Note: the PDK is modified. The flow below ran on IHP SG13G2 with a modified .lib file, in which the cells' delays, pin capacitances and power were randomly rescaled. The results are therefore not those of the original IHP SG13G2. The other PDK files (.lef, .gds, wire RC) are unchanged.

**src/rtl/me_pkg.sv**
```systemverilog
// Shared constants and types for the motion-estimator sequencer.
// Build option: ME_TIMEOUT_EN enables the RUN-state watchdog.
package me_pkg;

  localparam int RMEM_MAX = 256;
  localparam int SMEM_MAX = 961;
  localparam int RADDR_W  = 8;
  localparam int SADDR_W  = 10;
  localparam int CNT_W    = 10;
  localparam int WDOG_W   = 13;

  typedef enum logic [2:0] {
    IDLE   = 3'd0,
    LOAD_R = 3'd1,
    LOAD_S = 3'd2,
    RUN    = 3'd3,
    RESULT = 3'd4
  } me_seq_state_t;

  typedef struct packed {
    logic [3:0] motion_x;
    logic [3:0] motion_y;
    logic [7:0] distance;
    logic       error;
  } me_result_t;

endpackage

```
**src/rtl/me_watchdog.sv**
```systemverilog
// RUN-state cycle counter with an expire flag on the last allowed cycle.
// Only instantiated when ME_TIMEOUT_EN is defined.
module me_watchdog
  import me_pkg::*;
#(
  parameter int LIMIT = 4096
) (
  input  logic clk,
  input  logic reset,
  input  logic run_i,
  output logic expire_o
);

  logic [WDOG_W-1:0] cnt_q;
  logic [WDOG_W-1:0] cnt_d;
  logic              last;

  assign last     = (cnt_q == WDOG_W'(LIMIT - 1));
  assign expire_o = run_i && last;

  // Count RUN cycles; clear whenever RUN is left, hold at the limit.
  always_comb begin
    cnt_d = cnt_q;
    if (!run_i)
      cnt_d = '0;
    else if (!last)
      cnt_d = cnt_q + 1'b1;
  end

  // Counter register.
  always_ff @(posedge clk or posedge reset) begin
    if (reset)
      cnt_q <= '0;
    else
      cnt_q <= cnt_d;
  end

endmodule

```
**src/rtl/me_sequencer.sv**
```systemverilog
// Loads reference/search memories from a pixel stream, runs the ME core
// and holds its result on a valid/ready port. Option: ME_TIMEOUT_EN.
module me_sequencer
  import me_pkg::*;
#(
  parameter int TIMEOUT_CYCLES = 4096
) (
  input  logic               clk,
  input  logic               reset,
  input  logic               in_valid,
  output logic               in_ready,
  input  logic [7:0]         in_data,
  output logic               ref_we,
  output logic [RADDR_W-1:0] ref_waddr,
  output logic               search_we,
  output logic [SADDR_W-1:0] search_waddr,
  output logic [7:0]         mem_wdata,
  output logic               me_start,
  input  logic               me_completed,
  input  logic [3:0]         me_motion_x,
  input  logic [3:0]         me_motion_y,
  input  logic [7:0]         me_best_distance,
  output logic               res_valid,
  input  logic               res_ready,
  output logic [3:0]         res_motion_x,
  output logic [3:0]         res_motion_y,
  output logic [7:0]         res_distance,
  output logic               res_error,
  output logic               busy
);

  me_seq_state_t state_q, state_d;
  logic [CNT_W-1:0] cnt_q, cnt_d;
  logic             first_q, first_d;
  logic             start_q, start_d;
  logic             valid_q, valid_d;
  me_result_t       res_q, res_d;
  logic             accept;
  logic             wd_expire;

`ifdef ME_TIMEOUT_EN
  me_watchdog #(
    .LIMIT (TIMEOUT_CYCLES)
  ) u_wdog (
    .clk      (clk),
    .reset    (reset),
    .run_i    (state_q == RUN),
    .expire_o (wd_expire)
  );
`else
  logic unused_tmo;
  assign unused_tmo = ^TIMEOUT_CYCLES;
  assign wd_expire  = 1'b0;
`endif

  assign in_ready     = (state_q == LOAD_R) || (state_q == LOAD_S);
  assign accept       = in_valid && in_ready;
  assign ref_we       = accept && (state_q == LOAD_R);
  assign search_we    = accept && (state_q == LOAD_S);
  assign ref_waddr    = ref_we ? cnt_q[RADDR_W-1:0] : '0;
  assign search_waddr = search_we ? cnt_q : '0;
  assign mem_wdata    = accept ? in_data : 8'd0;

  assign me_start     = start_q;
  assign res_valid    = valid_q;
  assign res_motion_x = res_q.motion_x;
  assign res_motion_y = res_q.motion_y;
  assign res_distance = res_q.distance;
  assign res_error    = res_q.error;
  assign busy         = (state_q != IDLE);

  // Next-state logic: load counters, ME handshake and result capture.
  always_comb begin
    state_d = state_q;
    cnt_d   = cnt_q;
    first_d = first_q;
    start_d = start_q;
    valid_d = valid_q;
    res_d   = res_q;
    unique case (state_q)
      IDLE: begin
        cnt_d = '0;
        if (in_valid)
          state_d = LOAD_R;
      end
      LOAD_R: begin
        if (accept) begin
          if (cnt_q == CNT_W'(RMEM_MAX - 1)) begin
            cnt_d   = '0;
            state_d = LOAD_S;
          end else begin
            cnt_d = cnt_q + 1'b1;
          end
        end
      end
      LOAD_S: begin
        if (accept) begin
          if (cnt_q == CNT_W'(SMEM_MAX - 1)) begin
            cnt_d   = '0;
            state_d = RUN;
            start_d = 1'b1;
            first_d = 1'b1;
          end else begin
            cnt_d = cnt_q + 1'b1;
          end
        end
      end
      RUN: begin
        first_d = 1'b0;
        // Done level left over from a previous run is ignored for one cycle.
        if (!first_q && me_completed) begin
          res_d.motion_x = me_motion_x;
          res_d.motion_y = me_motion_y;
          res_d.distance = me_best_distance;
          res_d.error    = 1'b0;
          start_d        = 1'b0;
          valid_d        = 1'b1;
          state_d        = RESULT;
        end else if (wd_expire) begin
          res_d.motion_x = 4'd0;
          res_d.motion_y = 4'd0;
          res_d.distance = 8'hFF;
          res_d.error    = 1'b1;
          start_d        = 1'b0;
          valid_d        = 1'b1;
          state_d        = RESULT;
        end
      end
      RESULT: begin
        if (res_ready) begin
          valid_d = 1'b0;
          state_d = IDLE;
        end
      end
      default: begin
        state_d = IDLE;
        cnt_d   = '0;
        start_d = 1'b0;
        valid_d = 1'b0;
      end
    endcase
  end

  // State registers; reset abandons any load or run in progress.
  always_ff @(posedge clk or posedge reset) begin
    if (reset) begin
      state_q <= IDLE;
      cnt_q   <= '0;
      first_q <= 1'b0;
      start_q <= 1'b0;
      valid_q <= 1'b0;
      res_q   <= '0;
    end else begin
      state_q <= state_d;
      cnt_q   <= cnt_d;
      first_q <= first_d;
      start_q <= start_d;
      valid_q <= valid_d;
      res_q   <= res_d;
    end
  end

endmodule

```
**config.mk**
```make
export PLATFORM = ihp-sg13g2
export DESIGN_NAME = me_sequencer
export DESIGN_NICKNAME = d
export VERILOG_FILES = /design/src/rtl/me_pkg.sv /design/src/rtl/me_watchdog.sv /design/src/rtl/me_sequencer.sv
export SDC_FILE = /design/constraint.sdc
export NUM_CORES = 1
export LEC_CHECK = 0
export ABC_AREA = 1
export BUFFER_PORTS_ARGS = -buffer_cell sg13g2_buf_2
export CAP_MARGIN = 10
export CORE_MARGIN = 22
export CORE_UTILIZATION = 30
export CTS_BUF_LIST = sg13g2_buf_2
export DETAILED_ROUTE_END_ITERATION = 6
export GPL_ROUTABILITY_DRIVEN = 0
export LIB_FILES = /design/modified/sg13g2_stdcell_typ_1p20V_25C.lib
export PLACE_DENSITY = 0.55
export SYNTH_ARGS = -nofsm -noshare
export SYNTH_HDL_FRONTEND = slang
export SYNTH_SLANG_ARGS = --single-unit
```
**constraint.sdc**
```tcl
create_clock -name clk -period 0.8 [get_ports clk]
set_input_delay 0.12 -clock clk [delete_from_list [all_inputs] [get_ports clk]]
set_output_delay 0.12 -clock clk [all_outputs]
set_load 0.01 [all_outputs]
```
**ihp-sg13g2_excerpts/config.mk**
```make
# From ihp-sg13g2/config.mk (excerpt)
# The design's config.mk overrides what is set with ?=.
export DONT_USE_CELLS += \
sg13g2_lgcp_1 \
sg13g2_sighold \
sg13g2_slgcp_1 \
sg13g2_dfrbp_2
export IO_PLACER_V ?= Metal2
export IO_PLACER_H ?= Metal3
export MIN_ROUTING_LAYER    ?= Metal2
export MAX_ROUTING_LAYER    ?= Metal5
```
**ihp-sg13g2_excerpts/tech.lef**
```lef
# From ihp-sg13g2/lef/sg13g2_tech.lef (excerpt)
LAYER Metal2
  TYPE ROUTING ;
  DIRECTION VERTICAL ;
  PITCH 0.48 ;
  WIDTH 0.20 ;
END Metal2
LAYER Metal3
  TYPE ROUTING ;
  DIRECTION HORIZONTAL ;
  PITCH 0.42 ;
  WIDTH 0.20 ;
END Metal3
LAYER Metal4
  TYPE ROUTING ;
  DIRECTION VERTICAL ;
  PITCH 0.48 ;
  WIDTH 0.20 ;
END Metal4
LAYER Metal5
  TYPE ROUTING ;
  DIRECTION HORIZONTAL ;
  PITCH 0.42 ;
  WIDTH 0.20 ;
END Metal5
# From ihp-sg13g2/lef/sg13g2_stdcell.lef (excerpt)
SITE CoreSite
  CLASS CORE ;
  SIZE 0.48 BY 3.78 ;
END CoreSite
```
**ihp-sg13g2_excerpts/setRC.tcl**
```tcl
# From ihp-sg13g2/setRC.tcl (excerpt)
# Resistance in kohm and capacitance in pF, per um of wire. Final timing uses extracted values instead.
set_layer_rc -layer Metal2 -resistance 2.53519E-03 -capacitance 1.69121E-04
set_layer_rc -layer Metal3 -resistance 1.54329E-03 -capacitance 1.82832E-04
set_layer_rc -layer Metal4 -resistance 6.31424E-04 -capacitance 1.66454E-04
set_layer_rc -layer Metal5 -resistance 6.84051E-04 -capacitance 8.57431E-05
set_wire_rc -signal -resistance 2.07259E-03 -capacitance 1.73072E-04
set_wire_rc -clock -resistance 2.48603E-03 -capacitance 1.44812E-04
```
**ihp-sg13g2_excerpts/modified/cells.lib**
```liberty
/* Modified .lib (not the original IHP SG13G2 values) */
/* An excerpt, not the whole library; the values are the modified ones that the flow read. It holds,
   for a selection of cell families, the type with the most instances after synthesis. It also
   covers part of the worst setup path after synthesis. Delay tables are given for some arcs of that
   path, cut to the rows and columns near its slews and loads. Of an arc's conditions, only those
   that set its delay on the path are kept. The other tables are samples, cut to their first index
   points. Everything else is left out. */
/* /design/modified/sg13g2_stdcell_typ_1p20V_25C.lib (modified) */
library (sg13g2_stdcell_typ_1p20V_25C) {
  delay_model : table_lookup;
  capacitive_load_unit (1,pf);
  leakage_power_unit : "1pW";
  time_unit : "1ns";
  voltage_unit : "1V";
  nom_voltage : 1.2;
  power_lut_template (POWER_7x7ds1) {
    variable_1 : input_transition_time;
    variable_2 : total_output_net_capacitance;
  }
  lu_table_template (TIMING_DELAY_7x7ds1) {
    variable_1 : input_net_transition;
    variable_2 : total_output_net_capacitance;
  }
  power_lut_template (passive_POWER_7x1ds1) {
    variable_1 : input_transition_time;
  }
  cell (sg13g2_a21oi_1) {
    area : 9.072;
    cell_leakage_power : 105.319;
    pin (Y) {
      direction : "output";
      function : "!((A1*A2)+B1)";
      timing () {
        related_pin : "A1";
        timing_sense : negative_unate;
        timing_type : combinational;
        cell_rise (TIMING_DELAY_7x7ds1) {
          index_1 ("0.0186, 0.0966");
          index_2 ("0.001, 0.0234, 0.039");
          values ( \
            "0.0333062, 0.126879, 0.190803", \
            "0.0515799, 0.149925, 0.214149" \
          );
        }
      }
    }
    pin (A1) {
      direction : "input";
      capacitance : 0.0029235;
    }
    pin (A2) {
      direction : "input";
      capacitance : 0.00295801;
    }
    pin (B1) {
      direction : "input";
      capacitance : 0.00279194;
    }
  }
  cell (sg13g2_buf_16) {
    area : 45.36;
    cell_leakage_power : 1343.83;
    pin (X) {
      direction : "output";
      function : "A";
      timing () {
        related_pin : "A";
        timing_sense : positive_unate;
        timing_type : combinational;
        cell_rise (TIMING_DELAY_7x7ds1) {
          index_1 ("0.0186, 0.0966");
          index_2 ("0.001, 0.3744");
          values ( \
            "0.0654844, 0.152032", \
            "0.109524, 0.197468" \
          );
        }
      }
    }
    pin (A) {
      direction : "input";
      capacitance : 0.0150039;
    }
  }
  cell (sg13g2_buf_8) {
    area : 23.5872;
    pin (X) {
      direction : "output";
      function : "A";
      timing () {
        related_pin : "A";
        timing_sense : positive_unate;
        timing_type : combinational;
        cell_rise (TIMING_DELAY_7x7ds1) {
          index_1 ("0.0186, 0.0966");
          index_2 ("0.001, 0.1872");
          values ( \
            "0.0653684, 0.150592", \
            "0.109604, 0.196203" \
          );
        }
      }
    }
    pin (A) {
      direction : "input";
      capacitance : 0.00753789;
    }
  }
  cell (sg13g2_dfrbpq_1) {
    area : 48.9888;
    cell_leakage_power : 433.939;
    pin (Q) {
      direction : "output";
      function : "IQ";
      timing () {
        related_pin : "CLK";
        timing_sense : non_unate;
        timing_type : rising_edge;
        cell_rise (TIMING_DELAY_7x7ds1) {
          index_1 ("0.0186, 0.0966, 0.174");
          index_2 ("0.001, 0.0234, 0.039");
          values ( \
            "0.114108, 0.161736, 0.193357", \
            "0.141535, 0.189582, 0.221288", \
            "0.160273, 0.208232, 0.23993" \
          );
        }
      }
    }
    pin (CLK) {
      direction : "input";
      capacitance : 0.00274198;
      internal_power () {
        rise_power (passive_POWER_7x1ds1) {
          index_1 ("0.0186, 0.0966");
          values ( \
            "0.00972118, 0.00938124" \
          );
        }
      }
    }
    pin (D) {
      direction : "input";
      capacitance : 0.00140542;
    }
    pin (RESET_B) {
      direction : "input";
      capacitance : 0.00503579;
    }
    ff (IQ,IQN) {
      clear : "RESET_B'";
      clocked_on : "CLK";
      next_state : "D";
    }
  }
  cell (sg13g2_inv_1) {
    area : 5.4432;
    cell_leakage_power : 65.5233;
    pin (Y) {
      direction : "output";
      function : "!(A)";
    }
    pin (A) {
      direction : "input";
      capacitance : 0.00226529;
    }
  }
  cell (sg13g2_inv_4) {
    area : 10.8864;
    pin (Y) {
      direction : "output";
      function : "!(A)";
      timing () {
        related_pin : "A";
        timing_sense : negative_unate;
        timing_type : combinational;
        cell_fall (TIMING_DELAY_7x7ds1) {
          index_1 ("0.0186, 0.0966");
          index_2 ("0.001, 0.0936");
          values ( \
            "0.0152887, 0.0677874", \
            "0.0300615, 0.110616" \
          );
        }
      }
    }
    pin (A) {
      direction : "input";
      capacitance : 0.00886467;
    }
  }
  cell (sg13g2_mux2_1) {
    area : 18.144;
    pin (X) {
      direction : "output";
      function : "(!S*A0)+(S*A1)";
      timing () {
        related_pin : "S";
        timing_sense : negative_unate;
        timing_type : combinational;
        when : "(A0 * !A1)";
        cell_fall (TIMING_DELAY_7x7ds1) {
          index_1 ("0.0186, 0.0966, 0.174");
          index_2 ("0.001, 0.0234");
          values ( \
            "0.115044, 0.169888", \
            "0.142753, 0.197538", \
            "0.160411, 0.215097" \
          );
        }
      }
    }
    pin (A0) {
      direction : "input";
      capacitance : 0.00308641;
    }
    pin (A1) {
      direction : "input";
      capacitance : 0.00320192;
    }
    pin (S) {
      direction : "input";
      capacitance : 0.00560584;
    }
  }
  cell (sg13g2_mux2_2) {
    area : 19.9584;
    cell_leakage_power : 405.173;
    pin (X) {
      direction : "output";
      function : "(!S*A0)+(S*A1)";
      internal_power () {
        related_pin : "S";
        rise_power (POWER_7x7ds1) {
          index_1 ("0.0186, 0.0966, 0.174");
          index_2 ("0.001, 0.0468, 0.078");
          values ( \
            "0.0146289, 0.0155078, 0.0156055", \
            "0.0145918, 0.0154085, 0.0154847", \
            "0.0146587, 0.015226, 0.0153501" \
          );
        }
      }
    }
    pin (A0) {
      direction : "input";
      capacitance : 0.00307701;
    }
    pin (A1) {
      direction : "input";
      capacitance : 0.00319155;
    }
    pin (S) {
      direction : "input";
      capacitance : 0.00559682;
    }
  }
  cell (sg13g2_nand2_2) {
    area : 10.8864;
    cell_leakage_power : 131.688;
    pin (Y) {
      direction : "output";
      function : "!(A*B)";
      timing () {
        related_pin : "A";
        timing_sense : negative_unate;
        timing_type : combinational;
        cell_rise (TIMING_DELAY_7x7ds1) {
          index_1 ("0.0186, 0.0966, 0.174");
          index_2 ("0.001, 0.0468");
          values ( \
            "0.0231026, 0.0979632", \
            "0.0440382, 0.146168", \
            "0.0541539, 0.184148" \
          );
        }
      }
    }
    pin (A) {
      direction : "input";
      capacitance : 0.00492063;
    }
    pin (B) {
      direction : "input";
      capacitance : 0.00502755;
    }
  }
  cell (sg13g2_nor2_1) {
    area : 7.2576;
    cell_leakage_power : 74.6312;
    pin (Y) {
      direction : "output";
      function : "!(A+B)";
      internal_power () {
        related_pin : "B";
        rise_power (POWER_7x7ds1) {
          index_1 ("0.0186, 0.0966, 0.174");
          index_2 ("0.001, 0.0234");
          values ( \
            "0.00178203, 0.00211535", \
            "0.00171549, 0.00191327", \
            "0.00183842, 0.00189563" \
          );
        }
      }
    }
    pin (A) {
      direction : "input";
      capacitance : 0.0026758;
    }
    pin (B) {
      direction : "input";
      capacitance : 0.00256877;
    }
  }
  cell (sg13g2_nor2b_2) {
    area : 12.7008;
    pin (Y) {
      direction : "output";
      function : "!(A+!B_N)";
      timing () {
        related_pin : "B_N";
        timing_sense : positive_unate;
        timing_type : combinational;
        cell_rise (TIMING_DELAY_7x7ds1) {
          index_1 ("0.0186, 0.0966");
          index_2 ("0.001, 0.0468");
          values ( \
            "0.0667737, 0.181885", \
            "0.0990964, 0.214308" \
          );
        }
      }
    }
    pin (A) {
      direction : "input";
      capacitance : 0.00499105;
    }
    pin (B_N) {
      direction : "input";
      capacitance : 0.00235881;
    }
  }
  cell (sg13g2_nor3_2) {
    area : 16.3296;
    pin (Y) {
      direction : "output";
      function : "!(A+B+C)";
      timing () {
        related_pin : "B";
        timing_sense : negative_unate;
        timing_type : combinational;
        cell_rise (TIMING_DELAY_7x7ds1) {
          index_1 ("0.0186, 0.0966");
          index_2 ("0.001, 0.0468, 0.078");
          values ( \
            "0.0549929, 0.228986, 0.345648", \
            "0.0758571, 0.253715, 0.370838" \
          );
        }
      }
    }
    pin (A) {
      direction : "input";
      capacitance : 0.00506853;
    }
    pin (B) {
      direction : "input";
      capacitance : 0.00506158;
    }
    pin (C) {
      direction : "input";
      capacitance : 0.00490323;
    }
  }
  cell (sg13g2_o21ai_1) {
    area : 9.072;
    cell_leakage_power : 189.96;
    pin (Y) {
      direction : "output";
      function : "!((A1+A2)*B1)";
      timing () {
        related_pin : "A1";
        timing_sense : negative_unate;
        timing_type : combinational;
        cell_rise (TIMING_DELAY_7x7ds1) {
          index_1 ("0.0186, 0.0966");
          index_2 ("0.001, 0.0234");
          values ( \
            "0.0782046, 0.261644", \
            "0.111558, 0.299557" \
          );
        }
      }
    }
    pin (A1) {
      direction : "input";
      capacitance : 0.00262981;
    }
    pin (A2) {
      direction : "input";
      capacitance : 0.00260567;
    }
    pin (B1) {
      direction : "input";
      capacitance : 0.00250351;
    }
  }
  cell (sg13g2_or2_1) {
    area : 9.072;
    cell_leakage_power : 148.215;
    pin (X) {
      direction : "output";
      function : "(A+B)";
      timing () {
        related_pin : "A";
        timing_sense : positive_unate;
        timing_type : combinational;
        cell_rise (TIMING_DELAY_7x7ds1) {
          index_1 ("0.0186, 0.0966");
          index_2 ("0.001, 0.0234, 0.039");
          values ( \
            "0.035511, 0.0770748, 0.104438", \
            "0.0589242, 0.100818, 0.128214" \
          );
        }
      }
    }
    pin (A) {
      direction : "input";
      capacitance : 0.00237;
    }
    pin (B) {
      direction : "input";
      capacitance : 0.00220524;
    }
  }
  cell (sg13g2_tielo) {
    area : 7.2576;
    cell_leakage_power : 51.4847;
    pin (L_LO) {
      direction : "output";
      function : "0";
    }
  }
  cell (sg13g2_xnor2_1) {
    area : 14.5152;
    cell_leakage_power : 336.947;
    pin (Y) {
      direction : "output";
      function : "!(A^B)";
      timing () {
        related_pin : "A";
        timing_sense : non_unate;
        timing_type : combinational;
        cell_rise (TIMING_DELAY_7x7ds1) {
          index_1 ("0.0186, 0.0966");
          index_2 ("0.001, 0.0234, 0.039");
          values ( \
            "0.0386212, 0.132355, 0.196206", \
            "0.0581758, 0.155194, 0.219304" \
          );
        }
      }
    }
    pin (A) {
      direction : "input";
      capacitance : 0.0062964;
    }
    pin (B) {
      direction : "input";
      capacitance : 0.00569891;
    }
  }
}
```
Results with the modified .lib:
### After elaboration in Yosys (flattened, before gate mapping)

Index checks and enable logic that the tools add are counted.

| operators by class | value |
|---|---|
| add/sub/neg operators | 1 |
| equality and inequality tests | 13 |
| multiplexer cells | 25 |
| bitwise logic cells | 3 |
| reductions and logical operators | 18 |

Operators by type and width:

| operator | count |
|---|---|
| $mux 10 | 5 |
| $pmux 10 s3 | 1 |
| $mux 3 | 7 |
| $mux 17 | 1 |
| $mux 8 | 2 |
| $pmux 3 s5 | 1 |
| $add 10x1->10 const B | 1 |
| $eq 10x10->1 const B | 1 |
| $eq 10x8->1 const B | 1 |
| $ne 2x2->1 const B | 5 |
| $reduce_and 3->1 | 3 |
| $reduce_and 7->1 | 1 |
| $eq 3x2->1 const B | 2 |
| $pmux 1 s3 | 2 |
| $reduce_or 3->1 | 2 |
| $mux 1 | 5 |
| $logic_and 1x1->1 | 4 |
| $ne 2x1->1 const B | 2 |
| $reduce_and 4->1 | 1 |
| $eq 3x1->1 const B | 1 |
| $eq 3x3->1 const B | 1 |
| $logic_not 3->1 | 1 |
| $not 1->1 | 3 |
| $reduce_bool 3->1 | 1 |
| other kinds (6) | 6 |

| storage, ports and cells | value |
|---|---|
| flip-flop bits (word level) | 33 |
| output and inout bits | 49 |
| word-level logic and storage cells | 69 |

### Depth between registers and ports, before layout

| logic depth | value |
|---|---|
| word-level depth | 5 |
| depth in mapped cells | 9 |
| gate-level depth less buffers | 9 |

### Worst setup path before layout

No wires, ideal clock.

| timing path | value |
|---|---|
| path kind | register to register |
| start point | reg state_q[0] |
| end point | reg res_q, in the netlist res_distance[0] |
| setup time | 0.087 ns |
| data arrival time | 0.723 ns |
| required time | 0.713 ns |
| slack | -0.010 ns |
| stages on the path, launching flop included | 7 |
| buffers on the path | 2 |
| period minus slack after synthesis | 0.810 ns |
| cell sequence | dfrbpq_1 inv_4 nor3_2 nor2b_2 buf_8 buf_16 mux2_1 |

| between the ends | value |
|---|---|
| word-level cells in the longest chain between the ends | 2 |

Ends and longest elaborated chain:

| element | line | text |
|---|---|---|
| from (decl) | me_sequencer.sv:32 | `me_seq_state_t state_q, state_d;` |
| from (signal assigned) | me_sequencer.sv:154 | `state_q <= state_d;` |
| $eq 3x2->1 | me_sequencer.sv:80 | `unique case (state_q)` |
| $reduce_and 2->1 (no line) | -- |  |
| to (signal assigned) | me_sequencer.sv:159 | `res_q <= res_d;` |
| to (decl) | me_sequencer.sv:37 | `me_result_t res_q, res_d;` |

Every way passes these cells.
A chain may end at the register's enable or synchronous reset.

### Final worst setup path

| timing path | value |
|---|---|
| start point | reg state_q[1] |
| end point | out ref_waddr[5] |

| between the ends | value |
|---|---|
| word-level cells in the longest chain between the ends | 5 |

Ends and longest elaborated chain:

| element | line | text |
|---|---|---|
| $eq 3x1->1 or $eq 3x2->1 (tied branches) | me_sequencer.sv:56, me_sequencer.sv:58 |  |
| $logic_or 1x1->1 | me_sequencer.sv:56 | `assign in_ready = (state_q == LOAD_R) \|\| (state_q == LOAD_S);` |
| $logic_and 1x1->1 | me_sequencer.sv:57 | `assign accept = in_valid && in_ready;` |
| $logic_and 1x1->1 * | me_sequencer.sv:58 | `assign ref_we = accept && (state_q == LOAD_R);` |
| $mux 8 * | me_sequencer.sv:60 | `assign ref_waddr = ref_we ? cnt_q[RADDR_W-1:0] : '0;` |
| to (decl) | me_sequencer.sv:14 | `output logic [RADDR_W-1:0] ref_waddr,` |

Mark *: on every way between the ends. The rest lies on a longest branch, timed or not.

### Cells and area after synthesis, for the excerpt's cell types

Cells by type:

| cell | count | total area (sq um) |
|---|---|---|
| nor2_1 | 35 | 254.0 |
| dfrbpq_1 | 32 | 1567.6 |
| inv_1 | 26 | 141.5 |
| a21oi_1 | 13 | 117.9 |
| mux2_2 | 8 | 159.7 |
| mux2_1 | 8 | 145.2 |
| nor3_2 | 5 | 81.6 |
| nand2_2 | 4 | 43.5 |
| nor2b_2 | 3 | 38.1 |
| inv_4 | 2 | 21.8 |
| o21ai_1 | 2 | 18.1 |
| or2_1 | 2 | 18.1 |
| buf_16 | 1 | 45.4 |
| buf_8 | 1 | 23.6 |
| xnor2_1 | 1 | 14.5 |
| tielo | 1 | 7.3 |
| other types (14) | 47 | 453.6 |
| all cells | 191 | 3151.6 |

### Worst setup path after synthesis, arc by arc

No wires, ideal clock.

| start of the path | value |
|---|---|
| path kind | register to register |
| clock arrival at the launching flip-flop | 0.0000 ns |

Arcs:

| cell | arc | edges | slew at the input (ns) | fanout | load capacitance (pF) | cell delay (ns) |
|---|---|---|---|---|---|---|
| dfrbpq_1 | CLK to Q | rise to rise | 0.0000 | 5 | 0.0246 | 0.1575 |
| inv_4 | A to Y | rise to fall | 0.0788 | 2 | 0.0076 | 0.0319 |
| nor3_2 | B to Y | fall to rise | 0.0209 | 4 | 0.0108 | 0.0927 |
| nor2b_2 | B_N to Y | rise to rise | 0.0887 | 1 | 0.0077 | 0.1126 |
| buf_8 | A to X | rise to rise | 0.0515 | 9 | 0.0604 | 0.1114 |
| buf_16 | A to X | rise to rise | 0.0518 | 10 | 0.0499 | 0.0957 |
| mux2_1 | S to X | rise to fall | 0.0325 | 1 | 0.0014 | 0.1210 |

| at the end point | value |
|---|---|
| data arrival time | 0.7228 ns |
| required time | 0.7126 ns |
| slack | -0.0102 ns |

Results with the modified .lib:
==> results_dict.tcl <==
set metrics [dict create \
    status "finished with violations" \
    violations "negative setup slack" \
    yosysSeqAreaShare_pct 49.7 \
    maxSlewViolCount 0 \
    drive_gt1_share_pct 47.5 \
    cp.arrival_ns 1.00 \
    fillers 602 \
    worstPathMaxFanout 8 \
    maxSlewHeadroom_pct 90.0 \
    fin_util_pct 52.0 \
    crit_path_start_kind "flop" \
    timing.fmax_mhz 894 \
    grt-ovfl-total 0 \
    root_buffer "buf_2" \
    area.growth.synth_to_final_pct 65.6 \
    netlist.area_leader.share_pct 49.7 \
    synth.ff_latch_count 32 \
    tap_cells 0 \
    max-vdd-ir-drop_mv 16.6 \
    ys_types 30 \
    min_path_type "in -> reg" \
    synth.most_common_cell "nor2_1" \
    port_buffers 76 \
    power_per_cell_area_nw_per_um2 1500 \
    yosys.area.top_type "dfrbpq_1" \
    syn_inst 191 \
    post-route-period-util_pct 140 \
    cts_buffer_depth 2 \
    tritoncts "done" \
    drc 0 \
    crit_type "reg -> out" \
    dieArea_um2 21500 \
    num_io_pins 78 \
    core_region_area_um2 10000 \
    holdWs_ns 0.0657 \
    routed_wl_mm 8.63 \
    power_leakage_nw 307 \
    setup_ws_ns -0.318 \
    synth_top_cells_by_count "nor2_1 (35), dfrbpq_1 (32), inv_1 (26), nor2b_1 (14), a21oi_1 (13)" \
    worstMarginPinSlew_ns 0.250 \
    end_kind "output port" \
    clock_skew_ns 0.0122 \
    ys_top_cells_by_area "dfrbpq_1 (50%), nor2_1 (8.1%), mux2_2 (5.1%)" \
    synth.yosys.warnings 1 \
    vias 1845 \
    drt-vias-per-instance 4.92 \
    worstSkewPairLatency_ns 0.29 \
    hpwl_mm 6.42 \
    htreeDepth 3 \
    fin_crit_ns 1.12 \
    cts_buffers 9 \
    wl_per_cell_um 23.0 \
    dr.first_iter.drc_count 86 \
    hold_viol_final 0 \
    setup_viol 62 \
    netlist_area_um2 3150 \
    synth_nets 220 \
    dr.pass1.iters 4 \
    antenna_found_initial 0 \
    fanout_violations 0 \
    detail-route-antenna-nets 0 \
    cts_num_sinks 32 \
    grt.total_usage_pct 5.46 \
    crit_required_ns 0.68 \
    rsz0062_at_grt "true" \
    path_clk_slew_ns 0.07 \
    die_w_um 146 \
    die_h_um 146 \
    grt_max_degree 9 \
    rows 26 \
    cap_viol_max_count 0 \
    diodes 0 \
    grt_pass1_wl_mm 12.8 \
    grt_pass1_vias 1888 \
    start_util_pct 31.4 \
    syn_avg_cell_area_um2 16.5 \
    finalNetCount 400 \
    pre_cts_ws_ns -0.0608 \
    synth_ff_type "dfrbpq_1" \
]
critical path, stage by stage (launching register included):
cell      delay (ns)
dfrbpq_2        0.16
nor2_2          0.06
nand2_2         0.08
nor2_2          0.08
buf_2           0.13
inv_8           0.04
nor2_1          0.05
buf_2           0.11
state kept, by name, summed over array words and instances (netlist names):
signal        cells
cnt_q            10
res_distance      8
res_motion_x      4
res_motion_y      4
state_q           3
first_q           1
me_start          1
res_valid         1
cell families (layout without fill, tap and decap cells):
logic type,Yosys count,after routing,synth area share [%]
flip-flops,32,32,49.7
other,1,1,0.230
multiplexers,16,16,9.67
AO/OA/AOI/OAI,20,20,6.45
buffers and inverters,34,218,8.29
AND/OR/NAND/NOR,87,87,25.2
XOR/XNOR,1,1,0.461
metrics by stage:
stage	setup TNS [ns]	power [mW]	cell area, um2	std cells
floorplan	0	4.57	3160	191
global placement	-1.11	5.99	4310	322
detailed placement	-1.74	6.01	4310	322
CTS	-12.62	7.63	4890	356
global route	-21.70	8.31	5220	375
finish	-16.51	7.82	5220	375
area by class of cell:
| class | instances | area [um2] | area share, % |
|---|---|---|---|
| Timing Repair Buffer | 172 | 1850 | 35.5 |
| Sequential cell | 32 | 1570 | 30.1 |
| Multi-Input combinational cell | 124 | 1450 | 27.8 |
| Inverter | 31 | 221 | 4.24 |
| Clock buffer | 9 | 81.6 | 1.56 |
| Clock inverter | 6 | 32.7 | 0.626 |
| Tie cell | 1 | 7.26 | 0.139 |
report_power, final:
part | internal, mW | total [mW] | switching (mW)
clock | 0.298 | 0.684 | 0.386
sequential | 2.66 | 2.86 | 0.201
combinational | 2.56 | 4.28 | 1.72
cells in the final DEF, fill, tap and decap left out, types with 2 or more instances in the layout:
master / netlist / final
buf_2: 0 / 87
nand2b_1: 2 / 2
o21ai_1: 2 / 2
buf_8: 1 / 17
nor3_1: 8 / 4
inv_2: 3 / 6
buf_1: 1 / 60
nor4_1: 2 / 2
dfrbpq_2: 0 / 3
a21oi_2: 1 / 3
nor2b_1: 14 / 9
nor2b_2: 3 / 8
nor3_2: 5 / 9
nand3_1: 2 / 2
dlygate4sd3_1: 0 / 16
mux2_1: 8 / 8
or2_1: 2 / 2
mux2_2: 8 / 8
inv_8: 0 / 2
nor2_2: 5 / 25
nand2_2: 4 / 6
inv_4: 2 / 3
a21o_1: 3 / 3
a21oi_1: 13 / 11
inv_1: 26 / 26
dfrbpq_1: 32 / 29
nor2_1: 35 / 15
routing by layer:
layer	share of wire [%]	GRT usage [%]	vias to the layer above	routed length, um
Metal3	38	8.11	24	3300
Metal5	0	0	-	0
Metal2	60	14.5	816	5210
Metal4	1.4	0	0	124
Metal1	-	-	1005	-
timing repair:
item / in CTS / in global routing
setup buffers: 19 / 8
gates resized for setup: 50 / 16
pin swaps: 15 / 6
endpoints found under the hold margin: 5 / 11
gates cloned: 0 / 0
hold buffers: 5 / 11
endpoints found under the setup margin: 58 / 62
path summary, 6_finish.rpt:
kind	cells past startpoint	from	to	slack, ns
min in group asynchronous	3	reset	res_motion_x[0]$_DFFE_PP0P_	0.22
min reg2reg	2	cnt_q[4]$_DFFE_PP0P_	cnt_q[4]$_DFFE_PP0P_	0.22
max reg2reg	11	state_q[1]$_DFFE_PP0P_	cnt_q[9]$_DFFE_PP0P_	-0.30
max	7	state_q[1]$_DFFE_PP0P_	ref_waddr[5]	-0.32
min	3	res_ready	state_q[2]$_DFFE_PP0P_	0.07
max in group asynchronous	3	reset	me_start$_DFFE_PP0P_	0.39
Power figures use the tool's default switching activity.
